<file path="config.mk">
export PLATFORM = asap7
export DESIGN_NAME = hba_reg_bank
export DESIGN_NICKNAME = d
export VERILOG_FILES = /design/src/rtl/hba_reg_bank.sv
export SDC_FILE = /design/constraint.sdc
export NUM_CORES = 1
export LEC_CHECK = 0
export BUFFER_PORTS_ARGS = -buffer_cell BUFx2_ASAP7_75t_R
export CORE_UTILIZATION = 40
export CORNER = BC
export DETAILED_ROUTE_END_ITERATION = 10
export GPL_TIMING_DRIVEN = 0
export PLACE_DENSITY = 0.67
export SKIP_LAST_GASP = 1
export SLEW_MARGIN = 20
export SYNTH_ARGS = -nofsm -noshare
export SYNTH_HDL_FRONTEND = slang
export SYNTH_SLANG_ARGS = --single-unit
</file>
<file path="constraint.sdc">
# times in ps, capacitances in fF
create_clock -name hba_clk -period 200 [get_ports hba_clk]
set_input_delay 10 -clock hba_clk [delete_from_list [all_inputs] [get_ports hba_clk]]
set_output_delay 10 -clock hba_clk [all_outputs]
set_load 1 [all_outputs]
</file>
<file path="src/rtl/hba_reg_bank.sv">
// rtl/hba_reg_bank.sv - HBA bus slave front end with stored R/W and external read-only registers
// One ack per select assertion; the DESEL state holds off re-acceptance until select drops.
module hba_reg_bank #(
  parameter int DBUS_WIDTH        = 8,
  parameter int PERIPH_ADDR_WIDTH = 4,
  parameter int REG_ADDR_WIDTH    = 8,
  parameter int ADDR_WIDTH        = PERIPH_ADDR_WIDTH + REG_ADDR_WIDTH,
  parameter int PERIPH_ADDR       = 0,
  parameter int NUM_WR_REGS       = 4,
  parameter int NUM_RD_REGS       = 2
) (
  input  logic                              hba_clk,
  input  logic                              hba_reset,
  input  logic                              hba_select,
  input  logic                              hba_rnw,
  input  logic [ADDR_WIDTH-1:0]             hba_abus,
  input  logic [DBUS_WIDTH-1:0]             hba_dbus,
  output logic                              slave_xferack,
  output logic [DBUS_WIDTH-1:0]             slave_dbus,
  output logic [NUM_WR_REGS*DBUS_WIDTH-1:0] reg_out,
  input  logic [NUM_RD_REGS*DBUS_WIDTH-1:0] reg_in,
  output logic                              reg_wr_strobe,
  output logic                              reg_rd_strobe,
  output logic [REG_ADDR_WIDTH-1:0]         reg_index
);

  localparam int NUM_REGS = NUM_WR_REGS + NUM_RD_REGS;

  typedef enum logic [1:0] {
    ST_IDLE  = 2'd0,
    ST_ACK   = 2'd1,
    ST_DESEL = 2'd2
  } state_t;

  state_t                    r_state;
  logic [DBUS_WIDTH-1:0]     r_regs [NUM_WR_REGS];
  logic                      r_xferack;
  logic [DBUS_WIDTH-1:0]     r_dbus;
  logic                      r_wr_strobe;
  logic                      r_rd_strobe;
  logic [REG_ADDR_WIDTH-1:0] r_index;

  logic                      w_hit;
  logic [REG_ADDR_WIDTH-1:0] w_index;
  logic                      w_in_wr_range;
  logic                      w_in_any_range;
  logic [DBUS_WIDTH-1:0]     w_rd_data;

  assign w_index        = hba_abus[REG_ADDR_WIDTH-1:0];
  assign w_hit          = hba_select &&
                          (hba_abus[ADDR_WIDTH-1:REG_ADDR_WIDTH] == PERIPH_ADDR_WIDTH'(PERIPH_ADDR));
  assign w_in_wr_range  = ({1'b0, w_index} < (REG_ADDR_WIDTH+1)'(NUM_WR_REGS));
  assign w_in_any_range = ({1'b0, w_index} < (REG_ADDR_WIDTH+1)'(NUM_REGS));

  // Out-of-range indices fall through to zero read data.
  always_comb begin
    w_rd_data = '0;
    for (int i = 0; i < NUM_WR_REGS; i++) begin
      if (w_index == REG_ADDR_WIDTH'(i)) w_rd_data = r_regs[i];
    end
    for (int j = 0; j < NUM_RD_REGS; j++) begin
      if (w_index == REG_ADDR_WIDTH'(NUM_WR_REGS + j)) w_rd_data = reg_in[j*DBUS_WIDTH +: DBUS_WIDTH];
    end
  end

  always_ff @(posedge hba_clk or posedge hba_reset) begin
    if (hba_reset) begin
      r_state     <= ST_IDLE;
      r_xferack   <= 1'b0;
      r_dbus      <= '0;
      r_wr_strobe <= 1'b0;
      r_rd_strobe <= 1'b0;
      r_index     <= '0;
      for (int i = 0; i < NUM_WR_REGS; i++) r_regs[i] <= '0;
    end else begin
      case (r_state)
        ST_IDLE: begin
          if (w_hit) begin
            r_xferack <= 1'b1;
            r_index   <= w_index;
            r_state   <= ST_ACK;
            if (hba_rnw) begin
              r_dbus      <= w_rd_data;
              r_rd_strobe <= w_in_any_range;
            end else if (w_in_wr_range) begin
              for (int i = 0; i < NUM_WR_REGS; i++) begin
                if (w_index == REG_ADDR_WIDTH'(i)) r_regs[i] <= hba_dbus;
              end
              r_wr_strobe <= 1'b1;
            end
          end
        end
        ST_ACK: begin
          r_xferack   <= 1'b0;
          r_dbus      <= '0;
          r_wr_strobe <= 1'b0;
          r_rd_strobe <= 1'b0;
          r_state     <= ST_DESEL;
        end
        ST_DESEL: begin
          if (!hba_select) r_state <= ST_IDLE;
        end
        default: begin
          r_xferack   <= 1'b0;
          r_dbus      <= '0;
          r_wr_strobe <= 1'b0;
          r_rd_strobe <= 1'b0;
          r_state     <= ST_IDLE;
        end
      endcase
    end
  end

  for (genvar g = 0; g < NUM_WR_REGS; g++) begin : g_reg_out
    assign reg_out[g*DBUS_WIDTH +: DBUS_WIDTH] = r_regs[g];
  end

  assign slave_xferack = r_xferack;
  assign slave_dbus    = r_dbus;
  assign reg_wr_strobe = r_wr_strobe;
  assign reg_rd_strobe = r_rd_strobe;
  assign reg_index     = r_index;

endmodule

</file>
==> impl_metrics.env, run 1 <==
export IMPL_run_status="complete, but fails checks"
export IMPL_failed_checks="setup timing"
export IMPL_slew_violations=0
export IMPL_numPlacedInstances=520
export IMPL_drt_wirelength_per_cell_um=1.80
export IMPL_fp_dieArea_um2=151
export IMPL_clock_sinks=53
export IMPL_setup_worst_path_class="flip-flop to flip-flop"
export IMPL_num_fill_cells=551
export IMPL_synth_lib_cells_used_distinct=27
export IMPL_die_boundary_height_um=12.3
export IMPL_power_per_cell_area_nw_per_um2=11600
export IMPL_regToRegEndpoint="reg_out[11]"
export IMPL_power_share_sequential_pct=50.9
export IMPL_slew_limit_headroom_pct=70.2
export IMPL_switching_power_mw=0.225
export IMPL_finalHoldViolCount=0
export IMPL_seq_area_frac_synth_pct=47.5
export IMPL_detail_route_drc_violations=0
export IMPL_drv_cap=0
export IMPL_detailedPlacementHpwl_um=770
export IMPL_netSwitchingFraction_pct=32.4
export IMPL_drtPass1Iterations=4
export IMPL_max_freq_ghz=4.86
export IMPL_synth_cell_area_um2=42.3
export IMPL_drtAntennaViolNets=0
export IMPL_numCtsBuffers=5
export IMPL_grt_use_m2_pct=17.7
export IMPL_grt_most_used_layer="M3"
export IMPL_pin_count=91
export IMPL_cp_peak_stage_delay_ps=49
export IMPL_cts_clk_slew_worst_paths_ps=41
export IMPL_gate_power_share_pct=21.2
export IMPL_nNetsFinal=538
export IMPL_p_leak_nw=40.2
export IMPL_postRouteWirelength_um=1030
export IMPL_io_buffer_count=90
export IMPL_crit_path_cell_trace="INVx1 -> OR5x1 -> BUFx6f -> OR3x1 -> BUFx6f -> BUFx6f -> NAND2x1 -> OA21x2"
export IMPL_postLayoutSetupSlackWorst_ps=-5.66
export IMPL_globalRouteOverflowTotal=0
export IMPL_critical_path_buf_inv_count=4
export IMPL_routed_via_count=3500
export IMPL_place_congestion=0.558
export IMPL_grt_util_m4_pct=2.34
export IMPL_hold_path_startpoint="hba_dbus[6]"
export IMPL_cp_start_kind="flip-flop"
export IMPL_critical_path_endpoint_type="flip-flop"
export IMPL_core_region_area_um2=102
export IMPL_first_pass_grt_wire_length_um=1620
export IMPL_ff2ff_setup_slack_ps=-6
export IMPL_chipWidth_um=12.3
export IMPL_synth_ff_latch_count=53
export IMPL_first_global_vias=3322
export IMPL_power_ir_vdd_worst_v=0.00440
export IMPL_hold_end="reg_out[22]"
export IMPL_fraction_of_m3_tracks_used_by_global_routing_pct=17.9
export IMPL_worst_r2r_path_depth=8
export IMPL_via_per_inst=6.11
export IMPL_cts_root_buffer="BUFx2_ASAP7_75t_R"
export IMPL_fraction_of_layout_instances_using_a_drive_strength_above_1_pct=46.7
export IMPL_tritoncts="done"
export IMPL_total_power_mw=0.692
export IMPL_finish_cell_count_without_fillers=573
export IMPL_rsz0062_at_grt="true"
export IMPL_antenna_cells_inserted=0
export IMPL_worstSkewPairLatency_ps=46
export IMPL_avgSynthCellArea_um2=0.140
export IMPL_cp_common_cell="BUFx6f_ASAP7_75t_R"
export IMPL_critical_path_required_time_ps=233
export IMPL_areaGrowthSynthToFinish_pct=40.5
export IMPL_hp_class="primary input to flip-flop"
export IMPL_internal_power_mw=0.468
export IMPL_clkPwrFrac_pct=27.9
export IMPL_synthesis_yosys_warnings=1
export IMPL_drt_iter0_markers=41
export IMPL_start_util_pct=41.5
export IMPL_clock_skew_final_ps=5.00
export IMPL_whs_path_depth=4
export IMPL_global_route_usage_total_pct=8.49
export IMPL_critical_path_slowest_cell="DFFASRHQNx1_ASAP7_75t_R"
export IMPL_rr_startpoint="r_state[1]"
export IMPL_critical_path_top_delay_family="simple AND/OR/NAND/NOR gates"
export IMPL_timing_final_crit_period_ps=206
export IMPL_worst_pin_slew_ps=95.3
export IMPL_period_share_pct=103
export IMPL_pin_count_of_the_biggest_net_entering_global_routing=29
export IMPL_setup_viol=22
export IMPL_signal_arrival_time_at_the_worst_endpoint_ps=238
export IMPL_std_cell_rows=37
export IMPL_netlist_instances=303
export IMPL_cts_max_level=2
export IMPL_maximum_fanout_encountered_on_the_critical_timing_path=4
export IMPL_clock_path_buffers=2
-- Yosys cell counts --
cell	instances	area, um2
INVx1_ASAP7_75t_R	61	2.67
DFFASRHQNx1_ASAP7_75t_R	53	20.1
OA21x2_ASAP7_75t_R	41	4.18
NAND2x1_ASAP7_75t_R	33	2.89
AND2x2_ASAP7_75t_R	17	1.49
OR3x1_ASAP7_75t_R	13	1.14
OR4x1_ASAP7_75t_R	10	1.02
AND4x1_ASAP7_75t_R	9	0.919
BUFx2_ASAP7_75t_R	9	0.656
AO21x1_ASAP7_75t_R	7	0.612
AO22x1_ASAP7_75t_R	7	0.919
AOI211x1_ASAP7_75t_R	7	1.22
OAI22x1_ASAP7_75t_R	7	1.02
OR5x1_ASAP7_75t_R	5	0.583
AND3x1_ASAP7_75t_R	3	0.262
BUFx3_ASAP7_75t_R	3	0.262
BUFx6f_ASAP7_75t_R	3	0.437
AND5x1_ASAP7_75t_R	2	0.233
BUFx12f_ASAP7_75t_R	2	0.525
NOR2x1_ASAP7_75t_R	2	0.175
NOR3x1_ASAP7_75t_R	2	0.321
OR2x2_ASAP7_75t_R	2	0.175
AO32x1_ASAP7_75t_R	1	0.117
AOI21x1_ASAP7_75t_R	1	0.117
OA211x2_ASAP7_75t_R	1	0.117
OR4x2_ASAP7_75t_R	1	0.117
TIEHIx1_ASAP7_75t_R	1	0.0437
-- repair_timing --
| item | in CTS | in global routing |
|---|---|---|
| endpoints found under the hold margin | 69 | 0 |
| hold buffers | 31 | 0 |
| gates cloned | 1 | 0 |
| endpoints found under the setup margin | 29 | 30 |
| setup buffers | 13 | 1 |
| pin swaps | 4 | 1 |
| resized for setup | 4 | 10 |
-- area by class of cell --
class | count | area (um2) | share of cell area (%)
flip-flops and latches | 53 | 20.1 | 33.8
multi-input cells | 171 | 18.2 | 30.5
repair buffers | 137 | 11.1 | 18.6
inverters | 61 | 2.68 | 4.51
tie cells | 53 | 2.32 | 3.90
well taps | 74 | 2.16 | 3.63
plain buffers | 16 | 2.13 | 3.58
clock inverters | 3 | 0.510 | 0.858
clock buffers | 5 | 0.365 | 0.613
-- cell families (layout without fill, tap and decap cells) --
logic type | after synthesis | after routing | share of synthesized area (%)
and+or+nand+nor | 99 | 99 | 22.0
other | 1 | 53 | 0.103
DFF | 53 | 53 | 47.5
buffers and inverters | 78 | 222 | 10.8
AOI/OAI and AO/OA | 72 | 72 | 19.6
-- worst register-to-register path, stage by stage, from the launching register on --
cell,delay [ps]
DFFASRHQNx1_ASAP7_75t_R,49
INVx1_ASAP7_75t_R,11
OR5x1_ASAP7_75t_R,39
BUFx6f_ASAP7_75t_R,19
OR3x1_ASAP7_75t_R,23
BUFx6f_ASAP7_75t_R,16
BUFx6f_ASAP7_75t_R,14
NAND2x1_ASAP7_75t_R,8
OA21x2_ASAP7_75t_R,17
-- sequential cells by signal, summed over array words and instances (netlist names) --
name,count
r_state,2
reg_index,8
reg_out,32
reg_rd_strobe,1
reg_wr_strobe,1
slave_dbus,8
slave_xferack,1
-- per-stage QoR --
| stage | cell area (um2) | hold WS (ps) | TNS [ps] | worst slack, ps | utilization (%) |
|---|---|---|---|---|---|
| floorplan | 44.8 | 14.9 | -14.7 | -7.22 | - |
| global placement | 53.6 | 30.8 | -182 | -22.1 | 52.5 |
| detailed placement | 53.9 | 30.6 | -183 | -22.6 | 52.9 |
| CTS | 58.8 | 1.30 | -9.90 | -2.78 | 57.7 |
| global route | 59.5 | 0.188 | -158 | -8.97 | 58.3 |
| finish | 59.5 | 2.32 | -82.0 | -5.66 | 58.3 |
-- worst max path at each step --
stage | start | end | slack, ps | cells past startpoint
5_1_grt | r_state[1] | reg_out[25] | -9 | 7
3_5_place_dp | r_state[1] | reg_out[9] | -23 | 8
2_1_floorplan | r_state[1] | reg_out[8] | -7 | 8
3_3_place_gp | r_state[1] | reg_out[9] | -22 | 8
4_1_cts | r_state[1] | reg_out[8] | -3 | 8
6_report | r_state[1] | reg_out[11] | -6 | 8
-- cells in the final DEF, fill, tap and decap left out --
master and count:
AND2x2_ASAP7_75t_R 17, AND3x1_ASAP7_75t_R 3, AND4x1_ASAP7_75t_R 9, AND5x1_ASAP7_75t_R 2
AO21x1_ASAP7_75t_R 7, AO22x1_ASAP7_75t_R 7, AO32x1_ASAP7_75t_R 1, AOI211x1_ASAP7_75t_R 7
AOI21x1_ASAP7_75t_R 1, BUFx12f_ASAP7_75t_R 4, BUFx16f_ASAP7_75t_R 1, BUFx2_ASAP7_75t_R 132
BUFx3_ASAP7_75t_R 8, BUFx4_ASAP7_75t_R 1, BUFx6f_ASAP7_75t_R 12, CKINVDCx5p33_ASAP7_75t_R 1
DFFASRHQNx1_ASAP7_75t_R 53, INVx1_ASAP7_75t_R 60, INVx2_ASAP7_75t_R 1, INVx4_ASAP7_75t_R 1
INVx5_ASAP7_75t_R 1, NAND2x1_ASAP7_75t_R 24, NAND2x2_ASAP7_75t_R 9, NOR2x1_ASAP7_75t_R 2
NOR3x1_ASAP7_75t_R 2, OA211x2_ASAP7_75t_R 1, OA21x2_ASAP7_75t_R 41, OAI22x1_ASAP7_75t_R 7
OR2x2_ASAP7_75t_R 2, OR3x1_ASAP7_75t_R 13, OR4x1_ASAP7_75t_R 10, OR4x2_ASAP7_75t_R 1
OR5x1_ASAP7_75t_R 5, TIEHIx1_ASAP7_75t_R 53
-- layer usage --
| layer | wire [um] | up-vias |
|---|---|---|
| M6 | 0 | 0 |
| M4 | 96 | 72 |
| M3 | 502 | 230 |
| M5 | 69 | 0 |
| M7 | 0 | - |
| M2 | 363 | 1857 |
| M1 | - | 1341 |
-- power groups by stage --
stage,clock network (mW),logic [mW],registers (mW)
floorplan,0,0.0727,0.364
global placement,0,0.128,0.365
detailed placement,0,0.131,0.363
CTS,0.196,0.147,0.353
global route,0.207,0.155,0.354
finish,0.193,0.147,0.353
(Power assumes the default switching activity.)
==> run 2: changes to the inputs <==
--- a/config.mk
+++ b/config.mk
@@ -10,7 +10,6 @@
 export CORNER = BC
 export DETAILED_ROUTE_END_ITERATION = 10
 export GPL_TIMING_DRIVEN = 0
-export PLACE_DENSITY = 0.67
 export SKIP_LAST_GASP = 1
 export SLEW_MARGIN = 20
 export SYNTH_ARGS = -nofsm -noshare
==> constraint.sdc (replaced) <==
# times in ps, capacitances in fF
create_clock -name hba_clk -period 262 [get_ports hba_clk]
set_input_delay 13.1 -clock hba_clk [delete_from_list [all_inputs] [get_ports hba_clk]]
set_output_delay 13.1 -clock hba_clk [all_outputs]
set_load 1 [all_outputs]
==> run 2 against run 1 <==
The run now ends clean; total power shrank 24%; critical endpoint is now reg_out[8]; hold slack gained 0.71 ps; clock-buffer cell count rose by 2; first-iteration DRC count grew 29%; core utilization decreased by 3.0 points; wire length down 1.8%; design area shrank 5.2%; via count down 2.9%; worst setup slack improved by 21 ps.
==> impl_metrics.env, run 2 (synthesized netlist as in run 1, its figures left out) <==
export IMPL_detail_route_drc_violations=0
export IMPL_cts_hold_fix_bufs=26
export IMPL_via_per_inst=6.12
export IMPL_setup_worst_path_class="flip-flop to flip-flop"
export IMPL_slew_limit_headroom_pct=72.3
export IMPL_first_pass_grt_wire_length_um=1580
export IMPL_cp_common_cell="BUFx3_ASAP7_75t_R"
export IMPL_period_share_pct=94.1
export IMPL_clock_sinks=53
export IMPL_power_ir_vdd_worst_v=0.00430
export IMPL_hp_class="primary input to asynchronous set/reset pin"
export IMPL_drtPass1Iterations=4
export IMPL_run_status="completed"
export IMPL_clock_skew_final_ps=5.08
export IMPL_drt_wirelength_per_cell_um=1.82
export IMPL_largest_register_ff_count=32
export IMPL_tightest_hold_margin_ps=3.03
export IMPL_postRouteWirelength_um=1010
export IMPL_cts_max_level=2
export IMPL_final_setup_tns_ps=0
export IMPL_p_leak_nw=34.7
export IMPL_globalRouteOverflowTotal=0
export IMPL_cts_clk_slew_worst_paths_ps=36
export IMPL_critical_path_required_time_ps=292
export IMPL_cp_start_kind="flip-flop"
export IMPL_numCtsBuffers=5
export IMPL_post_placement_worst_setup_slack_ps=24.6
export IMPL_timing_final_crit_period_ps=247
export IMPL_io_buffer_count=90
export IMPL_antenna_cells_inserted=0
export IMPL_critical_path_slowest_cell="DFFASRHQNx1_ASAP7_75t_R"
export IMPL_clock_path_buffers=2
export IMPL_cts_repair_resize_count=0
export IMPL_drtAntennaViolNets=0
export IMPL_detailedPlacementHpwl_um=775
export IMPL_max_freq_ghz=4.05
export IMPL_place_congestion=0.545
export IMPL_pin_count_of_the_biggest_net_entering_global_routing=30
export IMPL_signal_arrival_time_at_the_worst_endpoint_ps=277
export IMPL_cp_peak_stage_delay_ps=58
export IMPL_drt_iter0_markers=53
export IMPL_layout_cells_most_common_list="133 x BUFx2_ASAP7_75t_R, 60 x INVx1_ASAP7_75t_R, 53 x DFFASRHQNx1_ASAP7_75t_R, 53 x TIEHIx1_ASAP7_75t_R, 41 x OA21x2_ASAP7_75t_R"
export IMPL_num_fill_cells=616
export IMPL_post_cts_setup_buffer_count=0
export IMPL_areaGrowthSynthToFinish_pct=33.2
export IMPL_core_region_area_um2=102
export IMPL_slew_violations=0
export IMPL_fraction_of_layout_instances_using_a_drive_strength_above_1_pct=42.9
export IMPL_postLayoutSetupSlackWorst_ps=15.4
export IMPL_die_boundary_height_um=12.3
export IMPL_crit_path_cell_trace="INVx1 -> OR5x1 -> BUFx2 -> OR3x1 -> BUFx3 -> BUFx3 -> NAND2x1 -> OA21x2"
export IMPL_power_per_cell_area_nw_per_um2=9350
export IMPL_critical_path_endpoint_type="flip-flop"
export IMPL_critical_path_buf_inv_count=4
export IMPL_setup_viol=0
export IMPL_critical_path_top_delay_family="buffers and inverters"
export IMPL_chipWidth_um=12.3
export IMPL_pin_count=91
export IMPL_rsz0062_at_grt="false"
export IMPL_cts_root_buffer="BUFx2_ASAP7_75t_R"
export IMPL_worst_pin_slew_ps=88.6
export IMPL_std_cell_rows=37
export IMPL_nNetsFinal=521
export IMPL_tritoncts="done"
export IMPL_finalHoldViolCount=0
export IMPL_drv_cap=0
export IMPL_maximum_fanout_encountered_on_the_critical_timing_path=10
export IMPL_routed_via_count=3400
export IMPL_first_global_vias=3301
export IMPL_start_util_pct=41.5
export IMPL_most_common_cell_after_layout_fill_and_taps_aside="BUFx2_ASAP7_75t_R"
export IMPL_global_route_usage_total_pct=8.36
export IMPL_fp_dieArea_um2=151
export IMPL_worstSkewPairLatency_ps=44
run 2: per-stage QoR:
| stage | utilization [%] | power [mW] | cell area [um2] | instances |
|---|---|---|---|---|
| after floorplan | - | 0.333 | 44.6 | 355 |
| after detailed placement | 52.6 | 0.378 | 53.6 | 520 |
| after global routing | 55.3 | 0.546 | 56.4 | 556 |
| final | 55.3 | 0.527 | 56.4 | 556 |
| after CTS | 55.1 | 0.530 | 56.2 | 554 |
| after global placement | 52.3 | 0.377 | 53.3 | 519 |
run 2: layout make-up:
| class | count | area [um2] | share of cell area (%) |
|---|---|---|---|
| sequential | 53 | 20.1 | 35.6 |
| clock buffer | 7 | 0.612 | 1.09 |
| tap | 74 | 2.16 | 3.83 |
| multi-input combinational | 171 | 17.6 | 31.3 |
| clock inverter | 1 | 0.0729 | 0.129 |
| tie | 53 | 2.32 | 4.11 |
| inverter | 61 | 2.68 | 4.76 |
| buffer | 17 | 1.88 | 3.34 |
| timing repair buffer | 119 | 8.92 | 15.8 |
run 2: worst reg2reg max path, stage delays in order, from the launching register on:
cell,delay (ps)
DFFASRHQNx1_ASAP7_75t_R,58
INVx1_ASAP7_75t_R,12
OR5x1_ASAP7_75t_R,37
BUFx2_ASAP7_75t_R,29
OR3x1_ASAP7_75t_R,25
BUFx3_ASAP7_75t_R,19
BUFx3_ASAP7_75t_R,24
NAND2x1_ASAP7_75t_R,12
OA21x2_ASAP7_75t_R,17
run 2: final timing paths:
kind | slack [ps] | endpoint | cells after the start | from
max | 15 | reg_out[8] | 8 | r_state[1]
min | 3 | reg_out[21] | 4 | hba_reset
max reg2reg | 15 | reg_out[8] | 8 | r_state[1]
min reg2reg | 40 | reg_wr_strobe | 1 | reg_wr_strobe
max in group asynchronous | 197 | reg_out[8] | 5 | hba_reset
min in group hba_clk | 4 | r_state[1] | 4 | hba_select
run 2: power breakdown:
part	total [mW]	internal, mW	leakage (nW)	switching [mW]
clock network	0.149	0.0505	0.462	0.0983
registers	0.269	0.264	6.46	0.00577
logic	0.109	0.0540	27.8	0.0546
run 2: per-layer routing:
layer	up-vias	wire length, um	share of wire [%]	global-route usage [%]
M1	1307	-	-	-
M2	1800	377	37	19.0
M3	222	465	46	15.9
M4	71	100	9.9	2.47
M5	0	69	6.8	3.99
M6	0	0	0	0
M7	-	0	0	0
==> run 3: changes to the inputs <==
--- a/config.mk
+++ b/config.mk
@@ -5,11 +5,13 @@
 export SDC_FILE = /design/constraint.sdc
 export NUM_CORES = 1
 export LEC_CHECK = 0
+export ABC_AREA = 1
 export BUFFER_PORTS_ARGS = -buffer_cell BUFx2_ASAP7_75t_R
-export CORE_UTILIZATION = 40
+export CORE_UTILIZATION = 60
 export CORNER = BC
 export DETAILED_ROUTE_END_ITERATION = 10
 export GPL_TIMING_DRIVEN = 0
+export PLACE_DENSITY = 0.88
 export SKIP_LAST_GASP = 1
 export SLEW_MARGIN = 20
 export SYNTH_ARGS = -nofsm -noshare
==> run 3 against run 2 <==
Clock skew shrank 0.50 ps; core utilization up 23 points; wire length rose by 3.8%.
==> impl_metrics.env, run 3 <==
export IMPL_sequential_cell_area_um2=20.1
export IMPL_netlist_instances=381
export IMPL_numCtsBuffers=5
export IMPL_synth_top_area_cell="DFFASRHQNx1_ASAP7_75t_R"
export IMPL_critical_path_required_time_ps=293
export IMPL_setup_worst_path_class="flip-flop to flip-flop"
export IMPL_finalHoldViolCount=0
export IMPL_numPlacedInstances=590
export IMPL_crit_path_cell_trace="INVx1 -> NOR2x2 -> NAND3x2 -> NOR3x2 -> NAND2x2 -> BUFx6f -> NAND2x1 -> OAI21x1"
export IMPL_synth_top_area_share_pct=38.5
export IMPL_cts_repair_resize_count=0
export IMPL_worst_pin_slew_ps=188
export IMPL_worstSkewPairLatency_ps=44
export IMPL_pin_count=91
export IMPL_synth_lib_cells_used_distinct=27
export IMPL_num_fill_cells=414
export IMPL_largest_register_ff_count=32
export IMPL_max_freq_ghz=4.79
export IMPL_detail_route_drc_violations=0
export IMPL_place_congestion=0.560
export IMPL_clock_sinks=53
export IMPL_slew_violations=0
export IMPL_first_global_vias=3739
export IMPL_fin_area_um2=66.4
export IMPL_whs_path_depth=4
export IMPL_io_buffer_count=89
export IMPL_timing_final_crit_period_ps=209
export IMPL_seq_area_frac_synth_pct=38.5
export IMPL_most_common_cell_after_layout_fill_and_taps_aside="BUFx2_ASAP7_75t_R"
export IMPL_run_status="completed"
export IMPL_yosys_cell_count_top_type="INVx1_ASAP7_75t_R"
export IMPL_globalRouteOverflowTotal=0
export IMPL_setup_viol=0
export IMPL_die_boundary_height_um=11.3
export IMPL_p_leak_nw=32.8
export IMPL_fraction_of_layout_instances_using_a_drive_strength_above_1_pct=31.7
export IMPL_synth_cells_most_frequent="85 x INVx1_ASAP7_75t_R, 62 x NAND2x1_ASAP7_75t_R, 53 x DFFASRHQNx1_ASAP7_75t_R"
export IMPL_multi_input_comb_area_um2=26.4
export IMPL_antenna_cells_inserted=0
export IMPL_post_placement_worst_setup_slack_ps=64.4
export IMPL_cts_hold_fix_bufs=32
export IMPL_cts_root_buffer="BUFx2_ASAP7_75t_R"
export IMPL_avgSynthCellArea_um2=0.137
export IMPL_cp_peak_stage_delay_ps=53
export IMPL_post_cts_setup_buffer_count=0
export IMPL_power_per_cell_area_nw_per_um2=8600
export IMPL_slew_limit_headroom_pct=41.1
export IMPL_critical_path_depth=8
export IMPL_drtPass1Iterations=2
export IMPL_critical_path_slowest_cell="DFFASRHQNx1_ASAP7_75t_R"
export IMPL_pin_count_of_the_biggest_net_entering_global_routing=54
export IMPL_critical_path_endpoint_type="flip-flop"
export IMPL_clock_path_buffers=2
export IMPL_chipWidth_um=11.3
export IMPL_drtAntennaViolNets=0
export IMPL_maximum_fanout_encountered_on_the_critical_timing_path=10
export IMPL_synth_cell_area_um2=52.2
export IMPL_areaGrowthSynthToFinish_pct=27.2
export IMPL_synthesis_yosys_warnings=1
export IMPL_period_share_pct=79.8
export IMPL_tritoncts="done"
export IMPL_first_pass_grt_wire_length_um=1700
export IMPL_signal_arrival_time_at_the_worst_endpoint_ps=240
export IMPL_drt_wirelength_per_cell_um=1.66
export IMPL_cp_start_kind="flip-flop"
export IMPL_postLayoutSetupSlackWorst_ps=53.1
export IMPL_cts_max_level=2
export IMPL_hp_class="primary input to flip-flop"
export IMPL_ff2ff_setup_slack_ps=53
export IMPL_clock_skew_final_ps=4.58
export IMPL_start_util_pct=61.2
export IMPL_synth_ff_type="DFFASRHQNx1_ASAP7_75t_R"
export IMPL_critical_path_top_delay_family="simple AND/OR/NAND/NOR gates"
export IMPL_final_setup_tns_ps=0
export IMPL_drv_cap=0
export IMPL_synth_async_sr_flop_share_pct=100
export IMPL_total_power_mw=0.571
export IMPL_cts_clk_slew_worst_paths_ps=41
export IMPL_fp_dieArea_um2=128
export IMPL_layout_cells_most_common_list="130 x BUFx2_ASAP7_75t_R, 84 x INVx1_ASAP7_75t_R, 62 x NAND2x1_ASAP7_75t_R, 53 x DFFASRHQNx1_ASAP7_75t_R, 53 x TIEHIx1_ASAP7_75t_R"
export IMPL_ys_top_cells_by_area="DFFASRHQNx1_ASAP7_75t_R 38%, NAND2x1_ASAP7_75t_R 10%, NOR3x1_ASAP7_75t_R 9.8%"
export IMPL_detailedPlacementHpwl_um=816
export IMPL_finish_cell_count_without_fillers=633
export IMPL_via_per_inst=5.92
export IMPL_power_ir_vdd_worst_v=0.00325
export IMPL_drt_iter0_markers=70
export IMPL_routed_via_count=3749
export IMPL_std_cell_rows=34
export IMPL_placedInstanceArea_um2=63.0
export IMPL_critical_path_buf_inv_count=2
export IMPL_postRouteWirelength_um=1050
export IMPL_nNetsFinal=604
export IMPL_global_route_usage_total_pct=10.4
export IMPL_synth_ff_latch_count=53
export IMPL_rsz0062_at_grt="false"
export IMPL_core_region_area_um2=85.3
export IMPL_worst_r2r_path_depth=8
-- run 3: path summary, 6_finish.rpt --
path                                from             to
max                           r_state[1]     reg_out[5]
min                         hba_abus[10]  slave_xferack
max reg2reg                   r_state[1]     reg_out[5]
min reg2reg                reg_wr_strobe  reg_wr_strobe
max in group asynchronous      hba_reset    reg_out[26]
min in group asynchronous      hba_reset  slave_xferack
-- run 3: cell type report --
cell class | count | share of cell area (%)
Buffer | 13 | 2.66
Clock buffer | 5 | 0.549
Clock inverter | 3 | 0.769
Inverter | 88 | 5.91
Multi-Input combinational cell | 226 | 39.8
Sequential cell | 53 | 30.3
Tap cell | 68 | 2.99
Tie cell | 53 | 3.49
Timing Repair Buffer | 124 | 13.6
-- run 3: kinds of logic (layout without fill, tap and decap cells) --
family | Yosys count | in the layout | share of synthesized area, %
compound gates | 55 | 55 | 11.8
buf+inv | 101 | 233 | 10.9
flops | 53 | 53 | 38.5
other cells | 1 | 53 | 0.0838
simple gates | 171 | 171 | 38.8
-- run 3: worst min-delay path, stage by stage --
cell,delay (ps)
BUFx2_ASAP7_75t_R,12
NOR2x2_ASAP7_75t_R,9
AND3x1_ASAP7_75t_R,13
OA21x2_ASAP7_75t_R,16
-- run 3: where the power goes --
group          total [mW]  internal (mW)  switching (mW)
clock               0.147         0.0375           0.110
sequential          0.249          0.229          0.0195
combinational       0.175         0.0843          0.0909
-- run 3: stage by stage --
| stage | util (%) | hold WS, ps |
|---|---|---|
| floorplan | - | 16.0 |
| global placement | 73.8 | 29.4 |
| detailed placement | 73.8 | 29.7 |
| CTS | 77.6 | 0.00713 |
| global route | 77.9 | 0.730 |
| finish | 77.9 | 0.664 |
-- run 3: layer usage --
metal	wire length (um)	share of wire, %	vias up	global-route usage, %
M7	0	0	-	0
M6	0	0	0	0
M5	40	3.8	0	2.56
M4	108	10	52	3.08
M3	550	52	236	22.9
M2	352	33	1998	22.1
M1	-	-	1463	-
